$ cat config.mk
export PLATFORM = ihp-sg13g2
export DESIGN_NAME = ahb_apb_bridge_mc
export DESIGN_NICKNAME = d
export VERILOG_FILES = /design/src/rtl/ahb_apb_pkg.sv /design/src/rtl/ahb_apb_decode.sv /design/src/rtl/ahb_apb_bridge_mc.sv
export SDC_FILE = /design/constraint.sdc
export NUM_CORES = 1
export LEC_CHECK = 0
export BUFFER_PORTS_ARGS = -buffer_cell sg13g2_buf_4
export CAP_MARGIN = 20
export CORE_MARGIN = 20
export CORE_UTILIZATION = 44
export CTS_BUF_LIST = sg13g2_buf_16
export CTS_CLUSTER_DIAMETER = 200
export DETAILED_ROUTE_END_ITERATION = 7
export GPL_TIMING_DRIVEN = 1
export PLACE_DENSITY = 0.78
export SYNTH_ARGS = -nofsm -noshare
export SYNTH_HDL_FRONTEND = slang
export SYNTH_SLANG_ARGS = --single-unit
$ cat constraint.sdc
create_clock -name Hclk -period 1.4 [get_ports Hclk]
set_input_delay 0.42 -clock Hclk [delete_from_list [all_inputs] [get_ports Hclk]]
set_output_delay 0.42 -clock Hclk [all_outputs]
set_load 0.05 [all_outputs]
$ cat src/rtl/ahb_apb_pkg.sv
// ---------------------------------------------------------------------------
// ahb_apb_pkg
// Shared types and helpers for the AHB-Lite to APB3 bridge:
//   htrans_t       - AHB transfer type encoding
//   hresp_t        - AHB response encoding (HRESP_OKAY / HRESP_ERROR)
//   bridge_state_t - bridge FSM state encoding
//   slv_dec_t      - decode result (hit flag + slave index)
//   slv_decode()   - address to slave-window decode
// ---------------------------------------------------------------------------
package ahb_apb_pkg;

    typedef enum logic [1:0] {
        TR_IDLE   = 2'b00,
        TR_BUSY   = 2'b01,
        TR_NONSEQ = 2'b10,
        TR_SEQ    = 2'b11
    } htrans_t;

    typedef enum logic [1:0] {
        HRESP_OKAY  = 2'b00,
        HRESP_ERROR = 2'b01
    } hresp_t;

    typedef enum logic [2:0] {
        BS_IDLE   = 3'd0,
        BS_WWAIT  = 3'd1,
        BS_SETUP  = 3'd2,
        BS_ACCESS = 3'd3,
        BS_ERR1   = 3'd4,
        BS_ERR2   = 3'd5
    } bridge_state_t;

    typedef struct packed {
        logic       hit;
        logic [3:0] idx;
    } slv_dec_t;

    // Slave i owns [base + i*2^win_log2, base + (i+1)*2^win_log2).
    // Addresses are widened to 64 bits so the subtraction below the base
    // wraps harmlessly and is rejected by the addr >= base term.
    function automatic slv_dec_t slv_decode(input logic [63:0] addr,
                                            input logic [63:0] base,
                                            input int unsigned win_log2,
                                            input int unsigned nslv);
        slv_dec_t    res;
        logic [63:0] slot;
        slot    = (addr - base) >> win_log2;
        res.hit = (addr >= base) && (slot < 64'(nslv));
        res.idx = slot[3:0];
        return res;
    endfunction

endpackage

$ cat src/rtl/ahb_apb_decode.sv
// ---------------------------------------------------------------------------
// ahb_apb_decode
// Combinational address decode into a one-hot APB slave select.
// Ports:
//   addr  in  ADDR_W  AHB address
//   sel   out NSLV    one-hot select (all zero when unmapped)
//   hit   out 1       address falls inside one of the NSLV windows
// ---------------------------------------------------------------------------
module ahb_apb_decode #(
    parameter int unsigned          ADDR_W       = 32,
    parameter int unsigned          NSLV         = 4,
    parameter logic [ADDR_W-1:0]    SLV_BASE     = 32'h8000_0000,
    parameter int unsigned          SLV_WIN_LOG2 = 26
) (
    input  logic [ADDR_W-1:0] addr,
    output logic [NSLV-1:0]   sel,
    output logic              hit
);
    import ahb_apb_pkg::*;

    slv_dec_t dec_s;

    // Window decode and one-hot expansion
    always_comb begin
        dec_s = slv_decode(64'(addr), 64'(SLV_BASE), SLV_WIN_LOG2, NSLV);
        hit   = dec_s.hit;
        if (dec_s.hit) begin
            sel = NSLV'(1'b1) << dec_s.idx;
        end else begin
            sel = {NSLV{1'b0}};
        end
    end

endmodule

$ cat src/rtl/ahb_apb_bridge_mc.sv
// ---------------------------------------------------------------------------
// ahb_apb_bridge_mc
// AHB-Lite slave to APB3 master bridge with N-way decode, Pready wait
// states, Pslverr to two-cycle AHB ERROR mapping, unmapped-address and
// illegal-size errors, and back-to-back transfers.
// Optional feature: define AHB_APB_TIMEOUT_EN to enable a Pready watchdog
// that aborts an ACCESS phase stalled for TIMEOUT cycles with an ERROR.
// Ports:
//   Hclk, Hrestn                 clock, async active-low reset
//   Haddr/Htrans/Hwrite/Hsize    AHB address phase
//   Hwdata                       AHB write data (data phase)
//   Hreadyin                     bus HREADY
//   Hreadyout/Hresp/Hrdata       AHB slave response
//   Pselx/Penable/Pwrite/Paddr/Pwdata   APB master outputs (registered)
//   Prdata/Pready/Pslverr        APB slave response
// ---------------------------------------------------------------------------
module ahb_apb_bridge_mc #(
    parameter int unsigned       ADDR_W       = 32,
    parameter int unsigned       DATA_W       = 32,
    parameter int unsigned       NSLV         = 4,
    parameter logic [ADDR_W-1:0] SLV_BASE     = 32'h8000_0000,
    parameter int unsigned       SLV_WIN_LOG2 = 26,
    parameter int unsigned       TIMEOUT      = 16
) (
    input  logic              Hclk,
    input  logic              Hrestn,
    input  logic [ADDR_W-1:0] Haddr,
    input  logic [1:0]        Htrans,
    input  logic              Hwrite,
    input  logic [2:0]        Hsize,
    input  logic [DATA_W-1:0] Hwdata,
    input  logic              Hreadyin,
    output logic              Hreadyout,
    output logic [1:0]        Hresp,
    output logic [DATA_W-1:0] Hrdata,
    output logic [NSLV-1:0]   Pselx,
    output logic              Penable,
    output logic              Pwrite,
    output logic [ADDR_W-1:0] Paddr,
    output logic [DATA_W-1:0] Pwdata,
    input  logic [DATA_W-1:0] Prdata,
    input  logic              Pready,
    input  logic              Pslverr
);
    import ahb_apb_pkg::*;

    localparam logic [2:0] S_IDLE   = BS_IDLE;
    localparam logic [2:0] S_WWAIT  = BS_WWAIT;
    localparam logic [2:0] S_SETUP  = BS_SETUP;
    localparam logic [2:0] S_ACCESS = BS_ACCESS;
    localparam logic [2:0] S_ERR1   = BS_ERR1;
    localparam logic [2:0] S_ERR2   = BS_ERR2;

    // Largest legal Hsize: log2 of the data-bus byte width.
    localparam logic [2:0] MAX_SIZE = (DATA_W == 64) ? 3'd3 : 3'd2;

    logic [2:0]        state_r;
    logic [2:0]        state_nxt_s;
    logic [2:0]        new_state_s;
    logic [NSLV-1:0]   sel_s;
    logic              hit_s;
    logic              hready_s;
    logic              accept_s;
    logic              bad_s;
    logic              tmo_s;
    logic [ADDR_W-1:0] addr_r;
    logic              write_r;
    logic [NSLV-1:0]   sel_r;
    logic [ADDR_W-1:0] ld_addr_s;
    logic              ld_write_s;
    logic [NSLV-1:0]   ld_sel_s;
    logic [NSLV-1:0]   psel_r;
    logic              penable_r;
    logic [ADDR_W-1:0] paddr_r;
    logic              pwrite_r;
    logic [DATA_W-1:0] pwdata_r;
    logic [1:0]        hresp_r;

    ahb_apb_decode #(
        .ADDR_W      (ADDR_W),
        .NSLV        (NSLV),
        .SLV_BASE    (SLV_BASE),
        .SLV_WIN_LOG2(SLV_WIN_LOG2)
    ) u_decode (
        .addr(Haddr),
        .sel (sel_s),
        .hit (hit_s)
    );

    // Bridge ready: the only combinational AHB output besides read data
    always_comb begin
        case (state_r)
            S_IDLE, S_ERR2: hready_s = 1'b1;
            S_ACCESS:       hready_s = Pready & ~Pslverr;
            default:        hready_s = 1'b0;
        endcase
    end

    assign accept_s = hready_s & Hreadyin &
                      ((Htrans == TR_NONSEQ) | (Htrans == TR_SEQ));
    assign bad_s    = ~hit_s | (Hsize > MAX_SIZE);

    // Destination for a freshly accepted transfer
    always_comb begin
        if (bad_s) begin
            new_state_s = S_ERR1;
        end else if (Hwrite) begin
            new_state_s = S_WWAIT;
        end else begin
            new_state_s = S_SETUP;
        end
    end

    // A read accepted in the same cycle that enters SETUP has not been
    // latched yet, so the APB fields take the live bus values instead.
    always_comb begin
        if (accept_s) begin
            ld_addr_s  = Haddr;
            ld_write_s = Hwrite;
            ld_sel_s   = sel_s;
        end else begin
            ld_addr_s  = addr_r;
            ld_write_s = write_r;
            ld_sel_s   = sel_r;
        end
    end

`ifdef AHB_APB_TIMEOUT_EN
    localparam int unsigned TMO_W = $clog2(TIMEOUT + 1);
    logic [TMO_W-1:0] tmo_cnt_r;

    // Watchdog: counts ACCESS cycles stalled on Pready, cleared in SETUP
    always_ff @(posedge Hclk or negedge Hrestn) begin
        if (!Hrestn) begin
            tmo_cnt_r <= {TMO_W{1'b0}};
        end else if (state_r == S_SETUP) begin
            tmo_cnt_r <= {TMO_W{1'b0}};
        end else if ((state_r == S_ACCESS) && !Pready) begin
            tmo_cnt_r <= tmo_cnt_r + TMO_W'(1);
        end else begin
            tmo_cnt_r <= tmo_cnt_r;
        end
    end

    // The cycle holding count TIMEOUT-1 is the TIMEOUT-th stalled cycle.
    assign tmo_s = (state_r == S_ACCESS) & ~Pready &
                   (tmo_cnt_r == TMO_W'(TIMEOUT - 1));
`else
    assign tmo_s = 1'b0;
`endif

    // Next-state logic
    always_comb begin
        state_nxt_s = state_r;
        case (state_r)
            S_IDLE: begin
                if (accept_s) begin
                    state_nxt_s = new_state_s;
                end else begin
                    state_nxt_s = S_IDLE;
                end
            end
            S_WWAIT: state_nxt_s = S_SETUP;
            S_SETUP: state_nxt_s = S_ACCESS;
            S_ACCESS: begin
                if (Pready && Pslverr) begin
                    state_nxt_s = S_ERR1;
                end else if (Pready) begin
                    state_nxt_s = accept_s ? new_state_s : S_IDLE;
                end else if (tmo_s) begin
                    state_nxt_s = S_ERR1;
                end else begin
                    state_nxt_s = S_ACCESS;
                end
            end
            S_ERR1: state_nxt_s = S_ERR2;
            S_ERR2: begin
                if (accept_s) begin
                    state_nxt_s = new_state_s;
                end else begin
                    state_nxt_s = S_IDLE;
                end
            end
            default: state_nxt_s = S_IDLE;
        endcase
    end

    // State register and address-phase capture
    always_ff @(posedge Hclk or negedge Hrestn) begin
        if (!Hrestn) begin
            state_r <= S_IDLE;
            addr_r  <= {ADDR_W{1'b0}};
            write_r <= 1'b0;
            sel_r   <= {NSLV{1'b0}};
        end else begin
            state_r <= state_nxt_s;
            if (accept_s) begin
                addr_r  <= Haddr;
                write_r <= Hwrite;
                sel_r   <= sel_s;
            end
        end
    end

    // APB outputs and AHB response, all registered from the next state
    always_ff @(posedge Hclk or negedge Hrestn) begin
        if (!Hrestn) begin
            psel_r    <= {NSLV{1'b0}};
            penable_r <= 1'b0;
            paddr_r   <= {ADDR_W{1'b0}};
            pwrite_r  <= 1'b0;
            pwdata_r  <= {DATA_W{1'b0}};
            hresp_r   <= HRESP_OKAY;
        end else begin
            if (state_nxt_s == S_SETUP) begin
                psel_r   <= ld_sel_s;
                paddr_r  <= ld_addr_s;
                pwrite_r <= ld_write_s;
            end else if (state_nxt_s != S_ACCESS) begin
                psel_r   <= {NSLV{1'b0}};
            end
            penable_r <= (state_nxt_s == S_ACCESS);
            if (state_r == S_WWAIT) begin
                pwdata_r <= Hwdata;
            end
            if ((state_nxt_s == S_ERR1) || (state_nxt_s == S_ERR2)) begin
                hresp_r <= HRESP_ERROR;
            end else begin
                hresp_r <= HRESP_OKAY;
            end
        end
    end

    assign Hreadyout = hready_s;
    assign Hresp     = hresp_r;
    assign Hrdata    = Prdata;
    assign Pselx     = psel_r;
    assign Penable   = penable_r;
    assign Pwrite    = pwrite_r;
    assign Paddr     = paddr_r;
    assign Pwdata    = pwdata_r;

endmodule

Word level (Yosys, flattened, before mapping)
Cells that the tools add are included.
Widths: inputs -> output; s select.
{"block": "totals", "regBits": 112, "input_bits": 107, "out_inout_bits": 105}
{"block": "op_classes", "bitwise": 7, "n_addsub": 1, "reduce_logical": 6, "order_cmp": 3, "shift": 1, "mux": 14, "n_eq_ne": 12}
{"operator": "$lt 38x3->1 const B", "n": 1}
{"operator": "$sub 32x32->33 const B", "n": 1}
{"operator": "$ge 32x32->1 const B", "n": 1}
{"operator": "$mux 32", "n": 1}
{"operator": "$mux 4", "n": 4}
{"operator": "$pmux 3 s5", "n": 1}
{"operator": "$eq 3x2->1 const B", "n": 4}
{"operator": "$eq 3x3->1 const B", "n": 4}
{"operator": "$mux 3", "n": 4}
{"operator": "$eq 2x2->1 const B", "n": 2}
{"operator": "$shl 1x4->4 const A", "n": 1}
{"operator": "$and 1x1->1", "n": 3}
{"operator": "$eq 3x1->1 const B", "n": 1}
{"operator": "$gt 3x2->1 const B", "n": 1}
{"operator": "$logic_not 3->1", "n": 1}
{"operator": "$ne 3x2->1 const B", "n": 1}
{"operator": "$logic_and 1x1->1", "n": 2}
{"operator": "$mux 1", "n": 2}
{"operator": "$mux 2", "n": 1}
{"operator": "$not 1->1", "n": 2}
{"operator": "$or 1x1->1", "n": 2}
{"operator": "$pmux 1 s2", "n": 1}
{"operator": "$reduce_bool 2->1", "n": 1}
{"operator": "$reduce_or 2->1", "n": 1}
{"operator": "$logic_or 1x1->1", "n": 1}

Longest topological paths before layout
Gate-level depths: netlist of the first run.
{"block": "logic_depth", "depth_word": 13, "mapped_depth": 8, "ltp_nobuf": 6}

Modules after synthesis
Synthesis of the first run repeated with hierarchy kept, for this count alone.
{"block": "unflattened", "hier_cells": 324, "area_unflattened_um2": 8313.5}
{"module": "ahb_apb_bridge_mc", "instances": 1, "area_each_um2": 8233.7, "seq_area_each_um2": 5388.8, "cells_per_inst": 315}
{"module": "ahb_apb_decode", "instances": 1, "area_each_um2": 79.8, "seq_area_each_um2": 0.0, "cells_per_inst": 9}

Worst setup path before layout of the first run
Ideal clock, no wire load.
{"block": "synth_path", "path_type": "input-to-reg", "from": "input port Haddr[31]", "to": "register paddr_r[10], in the netlist Paddr[10]", "required_time_ps": 1277, "arrival_time_ps": 1250, "path_buffers": 2, "path_stages": 8, "path_slack_ps": 27, "path_cell_list": "nor2b_1 nand4_1 a21oi_1 nand3b_1 nand3_1 buf_8 buf_8 mux2_1"}
{"block": "synth_via", "elab_chain_len": 11, "elab_cells_between_ends": 12, "classes_between": "add/sub: 1; order compare: 2; eq/ne: 1; mux: 5; bitwise: 2; reduce/logical: 1"}
{"element": "start: declaration", "line": "ahb_apb_bridge_mc.sv:27", "source": "input logic [ADDR_W-1:0] Haddr,"}
{"element": "$sub 32x32->33", "line": "ahb_apb_pkg.sv:47", "source": "slot = (addr - base) >> win_log2;"}
{"element": "$lt 38x3->1", "line": "ahb_apb_pkg.sv:48", "source": "res.hit = (addr >= base) && (slot < 64'(nslv));"}
{"element": "$logic_and 1x1->1 (*)", "line": "ahb_apb_pkg.sv:48"}
{"element": "$not 1->1 (*)", "line": "ahb_apb_bridge_mc.sv:101", "source": "assign bad_s = ~hit_s | (Hsize > MAX_SIZE);"}
{"element": "$or 1x1->1 (*)", "line": "ahb_apb_bridge_mc.sv:101"}
{"element": "$mux 3 (*)", "line": "ahb_apb_bridge_mc.sv:105", "source": "if (bad_s) begin"}
{"element": "$mux 3 (*)", "line": "ahb_apb_bridge_mc.sv:157, ahb_apb_bridge_mc.sv:169, ahb_apb_bridge_mc.sv:178"}
{"element": "$mux 3", "line": "ahb_apb_bridge_mc.sv:168", "source": "end else if (Pready) begin"}
{"element": "$mux 3", "line": "ahb_apb_bridge_mc.sv:166", "source": "if (Pready && Pslverr) begin"}
{"element": "$pmux 3 s5 (*)", "line": "ahb_apb_bridge_mc.sv:155", "source": "case (state_r)"}
{"element": "$eq 3x2->1 (*)", "line": "ahb_apb_bridge_mc.sv:215", "source": "if (state_nxt_s == S_SETUP) begin"}
{"element": "end signal: assignment", "line": "ahb_apb_bridge_mc.sv:210", "source": "paddr_r <= {ADDR_W{1'b0}};"}
{"element": "end signal: assignment", "line": "ahb_apb_bridge_mc.sv:217", "source": "paddr_r <= ld_addr_s;"}
{"element": "end: declaration", "line": "ahb_apb_bridge_mc.sv:74", "source": "logic [ADDR_W-1:0] paddr_r;"}
Mark *: on every way between the ends. The rest lies on a longest branch, timed or not.
A chain may end at the register's enable or synchronous reset.

==> summary.md, run 1 <==
| Metric | Value |
|---|---|
| Data required time at the worst endpoint | 1.49 ns |
| Share of synthesized area occupied by flip-flops and latches | 0.657 |
| Area share of the largest cell type after synthesis | 0.657 |
| Iteration-0 DRC count of the detailed router | 87 |
| Starting Density | 0.455 |
| Number of well taps | 0 |
| Count of mapped cells out of synthesis | 316 |
| Max-Slew Margin vs Limit | 0.884 |
| Detailed Place HPWL | 12.7 mm |
| Run status | complete, but fails checks |
| Global-route usage over all layers | 0.0699 |
| Number of port buffers | 145 |
| Peak ir drop on the vdd network | 16.2 mV |
| Pin count of the biggest net entering global routing | 17 |
| Clock-pin transition on the worst setup and hold timing paths | 0.03 ns |
| Average cell area after synthesis | 26.0 sq um |
| Max-cap viol count | 0 |
| Type of the worst min-delay path | register to register |
| Unrepaired setup endpoints after global routing | yes |
| Routed length on Metal3 | 6.55 mm |
| Biggest area consumer among synthesized cells | sg13g2_dfrbpq_1 |
| Later-pin clock latency in the skew report | 0.22 ns |
| Via count of the first global-routing pass | 3273 |
| Area of the placeable core | 18000 sq um |
| Power Dens Cells | 1290 nW/um^2 |
| Setup TNS | 0 ns |
| Final routed DRC violation total | 0 |
| Total of endpoints with negative setup slack in the final report | 0 |
| Clock tree from TritonCTS | built |
| Global-route wire length before repair | 24.2 mm |
| Clock Sink Count | 110 |
| Post-detailed-placement cell area | 10500 sq um |
| Filler cell count | 806 |
| Total Wirelength | 15.9 mm |
| Final Max Slew Viols | 0 |
| Finished Layout Cells | 507 |
| Kind of capture point of the worst setup path | register |
| Syn-to-layout area delta | 39.2% |
| Critical Path Fanout Max | 5 |
| Top achievable clock speed | 751 MHz |
| Number of antenna cells inserted | 0 |
| Fraction of layout instances using a drive strength above 1 | 0.379 |
| Cell variety after synth | 24 |
| Number of nets produced by synthesis | 423 |
| PnR worst setup slack | 0.0687 ns |
| Number of top-level pins | 212 |
| Seq cells post-synth | 110 |
| Element type at the critical path start | register |
| Cell total after placement | 482 |
| H-tree depth | 4 |
| Metal2 WL | 9.17 mm |
| Final Wtd Congestion | 0.554 |
| Yosys synthesis warning count | 1 |
| Mapped cell area | 8200 sq um |
| Detail Route Metal4 WL | 135 um |
| DIE HEIGHT | 177 um |
| Commonest cells after routing, fill and taps aside | sg13g2_buf_4, sg13g2_dfrbpq_1, sg13g2_mux2_1 |
| Via count | 2870 |
| Pins over their fanout limit | 1 |
| Critical path data arrival time | 1.42 ns |
| Worst min-delay path startpoint | addr_r[27]$_DFF_PN0_ |
| Worst slew pin tran | 0.291 ns |
| Violations in the final reports | fanout limit |
| Crit Path Category | register to register |
| Die Area | 31200 sq um |
| Dpl ws | -0.323 ns |
| Final worst clock skew | 0.0206 ns |
| Inserted Clock Buffers | 17 |
| Drt pass-1 iters | 4 |
| Pleak | 0.534 uW |
| Routed wire length per instance | 31.3 um |
| Tcrit/Tclk final | 0.951 |
| Start of the worst register-to-register path | Hresp[0]$_DFF_PN0_ |
| Post-layout instance area | 11400 sq um |
| Most common cell after layout, fill and taps aside | sg13g2_buf_4 |
| Time the worst path needs with I/O delays and setup | 1.33 ns |
| Beginning of the critical path | Hresp[0]$_DFF_PN0_ |
| Number of vias per cell after detailed routing | 5.66 |
| Top area cells in the synthesized netlist | sg13g2_dfrbpq_1, sg13g2_mux2_1, sg13g2_buf_1, sg13g2_buf_8, sg13g2_a21o_1 |
| Top metal layer carrying routed signals | Metal4 |
| Chip width | 177 um |
| Row Count | 35 |
| Maximum clock path buffer count | 2 |
| Post-layout net count | 614 |
| Initial antenna violation count | 0 |
| CTS Root Buffer Type | sg13g2_buf_16 |
| Total gr overflow | 0 |
| Final ANT Viol Nets | 0 |
| Fin. Hold Viols | 0 |
==> final cells by class <==
cell class,count,area [sq um],area share
Clock buffer,17,771,0.0675
Multi-Input combinational cell,153,2340,0.205
Tie cell,1,7.26,0.000635
Sequential cell,110,5390,0.472
Timing Repair Buffer,218,2870,0.251
Clock inverter,2,10.9,0.000953
Inverter,6,32.7,0.00286
==> metal layers <==
metal / GRT usage / up-vias
Metal1: - / 1528
Metal2: 0.188 / 1308
Metal3: 0.102 / 34
Metal4: 0.000293 / 0
Metal5: 0 / -
==> cell usage after synthesis (all sizes together) <==
cell type,n
or3,1
nand3,3
buf,46
dfrbpq,110
o21ai,5
nand2b,5
a22oi,1
nand2,7
and2,6
inv,6
nand3b,5
xnor2,1
nand4,1
nor3,4
nor2,2
nor4,1
mux2,96
tielo,1
nor2b,3
a21o,8
a21oi,4
==> sequential cells by signal (all words and copies together) (netlist names) <==
signal   flops
Pwrite       1
write_r      1
Penable      1
Pselx        4
Pwdata      32
addr_r      32
sel_r        4
Hresp        1
Paddr       32
state_r      2
==> kinds of logic after synthesis <==
family / count (synthesis) / share of synthesized area
buffers and inverters: 52 / 0.0604
AO/OA/AOI/OAI: 18 / 0.0237
XOR/XNOR: 1 / 0.00177
multiplexers: 96 / 0.212
other: 1 / 0.000885
flip-flops: 110 / 0.657
AND/OR/NAND/NOR: 38 / 0.0440
==> timing repair <==
| item | 4_1_cts | 5_1_grt |
|---|---|---|
| pin swaps | 2 | 5 |
| endpoints found under the setup margin | 36 | 36 |
| hold buffers | 0 | 0 |
| setup buffers | 2 | 4 |
| gates resized for setup | 4 | 11 |
==> power breakdown <==
group          switching [uW]  internal (uW)
Clock                     853           1750
Sequential                469           6330
Combinational            2730           2550
==> final timing paths <==
path	to	slack, ns	depth (start not counted)
max	Paddr[28]$_DFFE_PN0P_	0.07	9
min reg2reg	addr_r[27]$_DFF_PN0_	0.29	2
min	addr_r[27]$_DFF_PN0_	0.29	2
max reg2reg	Paddr[28]$_DFFE_PN0P_	0.07	9
max in group asynchronous	Paddr[25]$_DFFE_PN0P_	0.55	3
min in group asynchronous	Hresp[0]$_DFF_PN0_	0.52	2
==> per-stage QoR <==
step            util  total power (uW)  hold slack, ns
2_1_floorplan      -             10200           0.269
3_3_place_gp   0.583             12000           0.280
3_5_place_dp   0.583             12100           0.287
4_1_cts        0.628             14800           0.294
5_1_grt        0.633             15300           0.306
6_report       0.633             14700           0.291
==> critical path: stages (launching register included) <==
cell	delay [ns]
sg13g2_dfrbpq_1	0.21
sg13g2_nand3b_1	0.15
sg13g2_buf_2	0.11
sg13g2_nand2b_1	0.09
sg13g2_a21oi_2	0.10
sg13g2_nand3b_1	0.11
sg13g2_nand3_1	0.09
sg13g2_buf_2	0.12
sg13g2_buf_8	0.09
sg13g2_mux2_1	0.15
No activity file was read; power rests on OpenSTA's default activity.
==> run 2: changes to the inputs <==
--- a/config.mk
+++ b/config.mk
@@ -8,12 +8,12 @@
 export BUFFER_PORTS_ARGS = -buffer_cell sg13g2_buf_4
 export CAP_MARGIN = 20
 export CORE_MARGIN = 20
-export CORE_UTILIZATION = 44
+export CORE_UTILIZATION = 50
 export CTS_BUF_LIST = sg13g2_buf_16
 export CTS_CLUSTER_DIAMETER = 200
 export DETAILED_ROUTE_END_ITERATION = 7
 export GPL_TIMING_DRIVEN = 1
-export PLACE_DENSITY = 0.78
+export PLACE_DENSITY = 0.84
 export SYNTH_ARGS = -nofsm -noshare
 export SYNTH_HDL_FRONTEND = slang
 export SYNTH_SLANG_ARGS = --single-unit
==> constraint.sdc (replaced) <==
create_clock -name Hclk -period 1.6 [get_ports Hclk]
set_input_delay 0.48 -clock Hclk [delete_from_list [all_inputs] [get_ports Hclk]]
set_output_delay 0.48 -clock Hclk [all_outputs]
set_load 0.05 [all_outputs]
==> summary.md, run 2 (synthesis results as in run 1) <==
| Metric | Value |
|---|---|
| Run status | complete, but fails checks (unchanged) |
| Violations in the final reports | fanout limit (unchanged) |
| Time the worst path needs with I/O delays and setup | 1.51 ns |
| Global-route usage over all layers | 0.0791 (was 0.0699) |
| Critical Path Fanout Max | 8 (was 5) |
| Worst slew pin tran | 0.284 ns (was 0.291 ns) |
| Number of vias per cell after detailed routing | 5.95 (was 5.66) |
| Final Max Slew Viols | 0 (unchanged) |
| Detailed Place HPWL | 12.8 mm (was 12.7 mm) |
| Setup TNS | 0 ns (unchanged) |
| Number of buffer and inverter stages on the critical path | 3 (unchanged) |
| Tcrit/Tclk final | 0.942 |
| Unrepaired setup endpoints after global routing | no (was yes) |
| Clock tree from TritonCTS | built (unchanged) |
| Max-Slew Margin vs Limit | 0.887 (was 0.884) |
| Top achievable clock speed | 664 MHz |
| Initial antenna violation count | 0 (unchanged) |
| FF-to-FF End | Paddr[30]$_DFFE_PN0P_ (was Paddr[28]$_DFFE_PN0P_) |
| Critical Path End | Paddr[16]$_DFFE_PN0P_ (was Paddr[28]$_DFFE_PN0P_) |
| Commonest cells after routing, fill and taps aside | sg13g2_buf_4, sg13g2_dfrbpq_1, sg13g2_mux2_1 (unchanged) |
| PnR worst setup slack | 0.0933 ns (was 0.0687 ns) |
| Element type at the critical path start | primary input (was register) |
| Total gr overflow | 0 (unchanged) |
| Filler cell count | 644 (was 806) |
| Number of top-level pins | 212 (unchanged) |
| Type of the worst min-delay path | register to register (unchanged) |
| Routed wire length per instance | 33.5 um (was 31.3 um) |
| Final routed DRC violation total | 0 (unchanged) |
| Number of well taps | 0 (unchanged) |
| Via count | 2863 (was 2870) |
| R2R depth | 8 (was 9) |
| Post-route core utilization | 0.696 (was 0.633) |
| Comb power frac | 0.350 (was 0.360) |
| Pins over their fanout limit | 1 (unchanged) |
| Post-route worst hold slack | 0.306 ns (was 0.291 ns) |
| Crit-path most repeated cell | sg13g2_buf_8 |
| Clk pwr share | 0.180 (was 0.178) |
| Detail Route Metal4 WL | 211 um (was 135 um) |
| Starting Density | 0.515 (was 0.455) |
| Clock Sink Count | 110 (unchanged) |
| Cell type group with the largest total delay on the critical path | simple AND/OR/NAND/NOR gates (unchanged) |
| Critical Path Slowest Stage Cell | sg13g2_nand4_1 (was sg13g2_dfrbpq_1) |
| Kind of capture point of the worst setup path | register (unchanged) |
| Stage delay of the slowest cell on the critical path | 0.17 ns (was 0.21 ns) |
| Number of port buffers | 145 (unchanged) |
| Peak ir drop on the vdd network | 17.0 mV (was 16.2 mV) |
| Path length in cells of the critical path | 9 (unchanged) |
| Area of the placeable core | 15900 sq um (was 18000 sq um) |
| Power Dens Cells | 1150 nW/um^2 (was 1290 nW/um^2) |
| Part of the power in registers | 0.470 (was 0.463) |
| Chip width | 168 um (was 177 um) |
| Later-pin clock latency in the skew report | 0.21 ns (was 0.22 ns) |
| Maximum clock path buffer count | 2 (unchanged) |
| Fraction of layout instances using a drive strength above 1 | 0.368 (was 0.379) |
| Hold_buf cts | 0 (unchanged) |
| Via count of the first global-routing pass | 3227 (was 3273) |
| Total Wirelength | 16.1 mm (was 15.9 mm) |
| Number of antenna cells inserted | 0 (unchanged) |
| Data required time at the worst endpoint | 1.69 ns (was 1.49 ns) |
| Most common cell after layout, fill and taps aside | sg13g2_buf_4 (unchanged) |
| Dpl ws | -0.171 ns (was -0.323 ns) |
| Inserted Clock Buffers | 17 (unchanged) |
| Syn-to-layout area delta | 35.1% (was 39.2%) |
| Fin. Hold Viols | 0 (unchanged) |
| Sw Share | 0.280 (was 0.276) |
| Net switching power of the design | 3550 uW (was 4060 uW) |
| Cell Chain, Critical Path | buf_4 > nor2b_1 > nand4_1 > a21oi_2 > nand3b_1 > nand3_1 > buf_8 > buf_8 > mux2_1 (was nand3b_1 > buf_2 > nand2b_1 > a21oi_2 > nand3b_1 > nand3_1 > buf_2 > buf_8 > mux2_1) |
| Final Wtd Congestion | 0.526 (was 0.554) |
| Final worst clock skew | 0.00738 ns (was 0.0206 ns) |
| Routed length on Metal3 | 6.40 mm (was 6.55 mm) |
| Pleak | 0.415 uW (was 0.534 uW) |
| Max-cap viol count | 0 (unchanged) |
| Row Count | 33 (was 35) |
| Metal2 WL | 9.51 mm (was 9.17 mm) |
| Global-route wire length before repair | 24.8 mm (was 24.2 mm) |
| Drt pass-1 iters | 4 (unchanged) |
| H-tree depth | 4 (unchanged) |
| Pin count of the biggest net entering global routing | 17 (unchanged) |
| Total of endpoints with negative setup slack in the final report | 0 (unchanged) |
| Start of the worst register-to-register path | Hresp[0]$_DFF_PN0_ (unchanged) |
| Final ANT Viol Nets | 0 (unchanged) |
| Beginning of the critical path | Haddr[31] (was Hresp[0]$_DFF_PN0_) |
| Crit Path Category | primary input to register (was register to register) |
| Internal power contribution | 9140 uW (was 10600 uW) |
| Top metal layer carrying routed signals | Metal4 (unchanged) |
| Post-layout net count | 588 (was 614) |
| Critical path data arrival time | 1.60 ns (was 1.42 ns) |
| Clock-pin transition on the worst setup and hold timing paths | 0.03 ns (about the same) |
| Die Area | 28300 sq um (was 31200 sq um) |
| DIE HEIGHT | 168 um (was 177 um) |
| Iteration-0 DRC count of the detailed router | 110 (was 87) |
| CTS Root Buffer Type | sg13g2_buf_16 (unchanged) |
| Worst reg2reg setup slack | 0.09 ns (was 0.07 ns) |
-- run 2: cell types whose count changed in the layout (fill, tap and decap cells not counted), sizes merged --
cell | before | now
buf | 235 | 209
-- run 2: stage by stage --
| step | std cells | total power [uW] | area (sq um) |
|---|---|---|---|
| after floorplan | 316 | 8890 | 8200 |
| after global placement | 461 | 10300 | 10300 |
| after detailed placement | 462 | 10500 | 10300 |
| after CTS | 481 | 12800 | 11100 |
| after global routing | 481 | 13200 | 11100 |
| final | 481 | 12700 | 11100 |
-- run 2: power groups by stage --
stage	clock (uW)	sequential [uW]	combinational, uW
4_1_cts	2330	5990	4490
2_1_floorplan	0	7200	1680
3_3_place_gp	0	5950	4370
3_5_place_dp	0	6000	4460
6_report	2290	5960	4440
5_1_grt	2420	6080	4670
-- run 2: worst min-delay path: stages, from the launching register on --
cell and delay, ns:
sg13g2_dfrbpq_1 0.16, sg13g2_nand2_1 0.03, sg13g2_o21ai_1 0.06
-- run 2: worst min-delay path by stage --
stage | startpoint | end | slack, ns | depth (start not counted)
finish | sel_r[3]$_DFF_PN0_ | sel_r[3]$_DFF_PN0_ | 0.31 | 2
global route | sel_r[2]$_DFF_PN0_ | sel_r[2]$_DFF_PN0_ | 0.32 | 1
CTS | sel_r[3]$_DFF_PN0_ | sel_r[3]$_DFF_PN0_ | 0.30 | 2
detailed placement | sel_r[3]$_DFF_PN0_ | sel_r[3]$_DFF_PN0_ | 0.29 | 2
global placement | sel_r[3]$_DFF_PN0_ | sel_r[3]$_DFF_PN0_ | 0.29 | 2
floorplan | sel_r[3]$_DFF_PN0_ | sel_r[3]$_DFF_PN0_ | 0.27 | 2
-- run 2: metal layers --
layer	GRT usage	vias up
Metal1	-	1478
Metal4	0.00226	0
Metal2	0.215	1338
Metal5	0	-
Metal3	0.112	47
-- run 2: layout make-up --
class                   instances  area, sq um  area share
clock buffers                  17          771      0.0696
clock inverters                 2         10.9    0.000982
inverters                       6         32.7     0.00295
multi-input cells             153         2320       0.209
flip-flops and latches        110         5390       0.486
tie cells                       1         7.26    0.000655
repair buffers                192         2550       0.230
-- run 2: repair_timing --
| item | CTS | global route |
|---|---|---|
| hold endpoints to repair | 0 | 0 |
| setup buffers | 0 | 0 |
| endpoints found under the setup margin | 0 | 21 |
| resized for setup | 0 | 2 |
==> run 3: changes to the inputs <==
--- a/config.mk
+++ b/config.mk
@@ -8,12 +8,12 @@
 export BUFFER_PORTS_ARGS = -buffer_cell sg13g2_buf_4
 export CAP_MARGIN = 20
 export CORE_MARGIN = 20
-export CORE_UTILIZATION = 50
+export CORE_UTILIZATION = 40
 export CTS_BUF_LIST = sg13g2_buf_16
 export CTS_CLUSTER_DIAMETER = 200
 export DETAILED_ROUTE_END_ITERATION = 7
 export GPL_TIMING_DRIVEN = 1
-export PLACE_DENSITY = 0.84
+export PLACE_DENSITY = 0.69
 export SYNTH_ARGS = -nofsm -noshare
 export SYNTH_HDL_FRONTEND = slang
 export SYNTH_SLANG_ARGS = --single-unit
==> summary.md, run 3 (synthesis results as in run 1) <==
| Metric | Value |
|---|---|
| Violations in the final reports | fanout limit (unchanged) |
| Dpl ws | -0.175 ns (was -0.171 ns) |
| DIE HEIGHT | 183 um (was 168 um) |
| Routed length on Metal3 | 6.64 mm (was 6.40 mm) |
| Chip width | 183 um (was 168 um) |
| Worst min-delay path startpoint | write_r$_DFF_PN0_ (was sel_r[3]$_DFF_PN0_) |
| Sw Share | 0.276 (was 0.280) |
| Maximum clock path buffer count | 2 (unchanged) |
| R2R depth | 8 (unchanged) |
| Comb power frac | 0.350 (about the same) |
| PnR worst setup slack | 0.0837 ns (was 0.0933 ns) |
| Global-route usage over all layers | 0.0632 (was 0.0791) |
| Data required time at the worst endpoint | 1.70 ns (was 1.69 ns) |
| Final ANT Viol Nets | 0 (unchanged) |
| Most common cell after layout, fill and taps aside | sg13g2_buf_4 (unchanged) |
| Number of cells on the worst hold path | 2 (unchanged) |
| Clock Sink Count | 110 (unchanged) |
| Routed wire length per instance | 31.3 um (was 33.5 um) |
| Post-layout net count | 597 (was 588) |
| Net switching power of the design | 3500 uW (was 3550 uW) |
| Metal2 WL | 8.62 mm (was 9.51 mm) |
| CTS Root Buffer Type | sg13g2_buf_16 (unchanged) |
| Final routed DRC violation total | 0 (unchanged) |
| H-tree depth | 4 (unchanged) |
| Total Wirelength | 15.4 mm (was 16.1 mm) |
| Number of top-level pins | 212 (unchanged) |
| FF-to-FF End | Pselx[2]$_DFFE_PN0P_ (was Paddr[30]$_DFFE_PN0P_) |
| Crit Path Category | primary input to register (unchanged) |
| Detail Route Metal4 WL | 107 um (was 211 um) |
| Run status | complete, but fails checks (unchanged) |
| Number of vias per cell after detailed routing | 5.64 (was 5.95) |
| Fraction of layout instances using a drive strength above 1 | 0.371 (was 0.368) |
| Initial antenna violation count | 0 (unchanged) |
| Critical path data arrival time | 1.61 ns (was 1.60 ns) |
| Row Count | 37 (was 33) |
| Number of antenna cells inserted | 0 (unchanged) |
| Starting Density | 0.410 (was 0.515) |
| Worst reg2reg setup slack | 0.15 ns (was 0.09 ns) |
| Detailed Place HPWL | 12.3 mm (was 12.8 mm) |
| Element type at the critical path start | primary input (unchanged) |
| Pins over their fanout limit | 1 (unchanged) |
| Drt pass-1 iters | 4 (unchanged) |
| Power Dens Cells | 1130 nW/um^2 (was 1150 nW/um^2) |
| Critical Path Slowest Stage Cell | sg13g2_buf_2 (was sg13g2_nand4_1) |
| Final Max Slew Viols | 0 (unchanged) |
| Total gr overflow | 0 (unchanged) |
| Post-layout instance area | 11200 sq um (was 11100 sq um) |
| Top achievable clock speed | 660 MHz (was 664 MHz) |
| Global-route wire length before repair | 23.5 mm (was 24.8 mm) |
| Via count | 2766 (was 2863) |
| End point of the worst hold path | write_r$_DFF_PN0_ (was sel_r[3]$_DFF_PN0_) |
| Clk pwr share | 0.181 (was 0.180) |
| Total of endpoints with negative setup slack in the final report | 0 (unchanged) |
| Post-detailed-placement cell area | 10400 sq um (was 10300 sq um) |
| Number of port buffers | 145 (unchanged) |
| Tcrit/Tclk final | 0.948 (was 0.942) |
| Inserted Clock Buffers | 17 (unchanged) |
| Via count of the first global-routing pass | 3233 (was 3227) |
| Final Wtd Congestion | 0.554 (was 0.526) |
| Worst slew pin tran | 0.279 ns (was 0.284 ns) |
| Final total power | 12700 uW (about the same) |
| Die Area | 33600 sq um (was 28300 sq um) |
| Time the worst path needs with I/O delays and setup | 1.52 ns (was 1.51 ns) |
| Part of the power in registers | 0.469 (was 0.470) |
| Iteration-0 DRC count of the detailed router | 58 (was 110) |
| Pleak | 0.663 uW (was 0.415 uW) |
| Commonest cells after routing, fill and taps aside | sg13g2_buf_4, sg13g2_dfrbpq_1, sg13g2_mux2_1 (unchanged) |
| Internal power contribution | 9170 uW (was 9140 uW) |
| Fin. Hold Viols | 0 (unchanged) |
| Area of the placeable core | 20000 sq um (was 15900 sq um) |
| Pin count of the biggest net entering global routing | 17 (unchanged) |
| Later-pin clock latency in the skew report | 0.21 ns (about the same) |
| Filler cell count | 987 (was 644) |
| Hold_buf cts | 0 (unchanged) |
| Peak ir drop on the vdd network | 7.77 mV (was 17.0 mV) |
| Syn-to-layout area delta | 36.2% (was 35.1%) |
| Stage delay of the slowest cell on the critical path | 0.18 ns (was 0.17 ns) |
| Clock tree from TritonCTS | built (unchanged) |
| Cell Chain, Critical Path | buf_4 > nor2b_1 > nand4_1 > a21oi_1 > nand3b_1 > nand3_1 > buf_2 > buf_8 > a21o_1 (was buf_4 > nor2b_1 > nand4_1 > a21oi_2 > nand3b_1 > nand3_1 > buf_8 > buf_8 > mux2_1) |
| Final worst clock skew | 0.00514 ns (was 0.00738 ns) |
| Critical Path Fanout Max | 7 (was 8) |
| Start of the worst register-to-register path | state_r[1]$_DFF_PN0_ (was Hresp[0]$_DFF_PN0_) |
| Type of the worst min-delay path | register to register (unchanged) |
| Clock-pin transition on the worst setup and hold timing paths | 0.03 ns (about the same) |
| Max-Slew Margin vs Limit | 0.889 (was 0.887) |
| Max-cap viol count | 0 (unchanged) |
| Number of well taps | 0 (unchanged) |
| Kind of capture point of the worst setup path | register (unchanged) |
[run 3: changes by cell type in the layout (fill, tap and decap cells not counted)]
| cell | before | now |
|---|---|---|
| sg13g2_buf_8 | 5 | 2 |
| sg13g2_a21oi_2 | 1 | 0 |
| sg13g2_buf_1 | 34 | 37 |
| sg13g2_buf_2 | 6 | 14 |
| sg13g2_buf_4 | 147 | 146 |
| sg13g2_buf_16 | 17 | 19 |
| sg13g2_a21oi_1 | 3 | 4 |
[run 3: per-stage QoR]
stage	hold WS (ns)	utilization	instances	setup TNS, ns
4_1_cts	0.295	0.558	489	0
2_1_floorplan	0.269	-	316	0
3_5_place_dp	0.287	0.519	470	-5.93
3_3_place_gp	0.285	0.519	470	-5.42
5_1_grt	0.312	0.559	490	-0.00243
6_report	0.291	0.559	490	0
[run 3: cell type report]
| type | instances | area (sq um) | share of cell area |
|---|---|---|---|
| sequential | 110 | 5390 | 0.482 |
| timing repair buffer | 201 | 2650 | 0.237 |
| multi-input combinational | 153 | 2310 | 0.207 |
| clock buffer | 17 | 771 | 0.0690 |
| inverter | 6 | 32.7 | 0.00292 |
| clock inverter | 2 | 10.9 | 0.000974 |
| tie | 1 | 7.26 | 0.000649 |
[run 3: power groups by stage]
stage	logic [uW]	clock network, uW	registers [uW]
after floorplan	1680	0	7200
after global placement	4450	0	5960
after detailed placement	4480	0	5980
after CTS	4510	2340	5960
after global routing	4700	2440	6030
final	4430	2300	5940
[run 3: worst max-delay path by stage]
stage                                     from                    end  slack, ns
after floorplan                      Haddr[31]  Paddr[10]$_DFFE_PN0P_       0.17
after global placement               Haddr[31]   Pselx[3]$_DFFE_PN0P_      -0.16
after detailed placement             Haddr[31]   Pselx[2]$_DFFE_PN0P_      -0.18
after CTS                   Hresp[0]$_DFF_PN0_   Paddr[4]$_DFFE_PN0P_       0.04
after global routing      state_r[1]$_DFF_PN0_   Pselx[2]$_DFFE_PN0P_     -0.002
final                                Haddr[31]   Pselx[2]$_DFFE_PN0P_       0.08
[run 3: per-layer routing]
| layer | share of wire | GRT usage | vias to the layer above |
|---|---|---|---|
| Metal1 | - | - | 1498 |
| Metal2 | 0.56 | 0.162 | 1247 |
| Metal3 | 0.43 | 0.0975 | 21 |
| Metal4 | 0.0070 | 0.000672 | 0 |
| Metal5 | 0 | 0 | - |
[run 3: critical path: cells and delay by family]
kind            cells  cell delay [ns]
compound gates      2             0.26
simple gates        4             0.51
buf+inv             3             0.36
[run 3: timing repair]
action | CTS | global route
endpoints found under the setup margin | 0 | 24
gates resized for setup | 0 | 4
setup buffers | 0 | 1
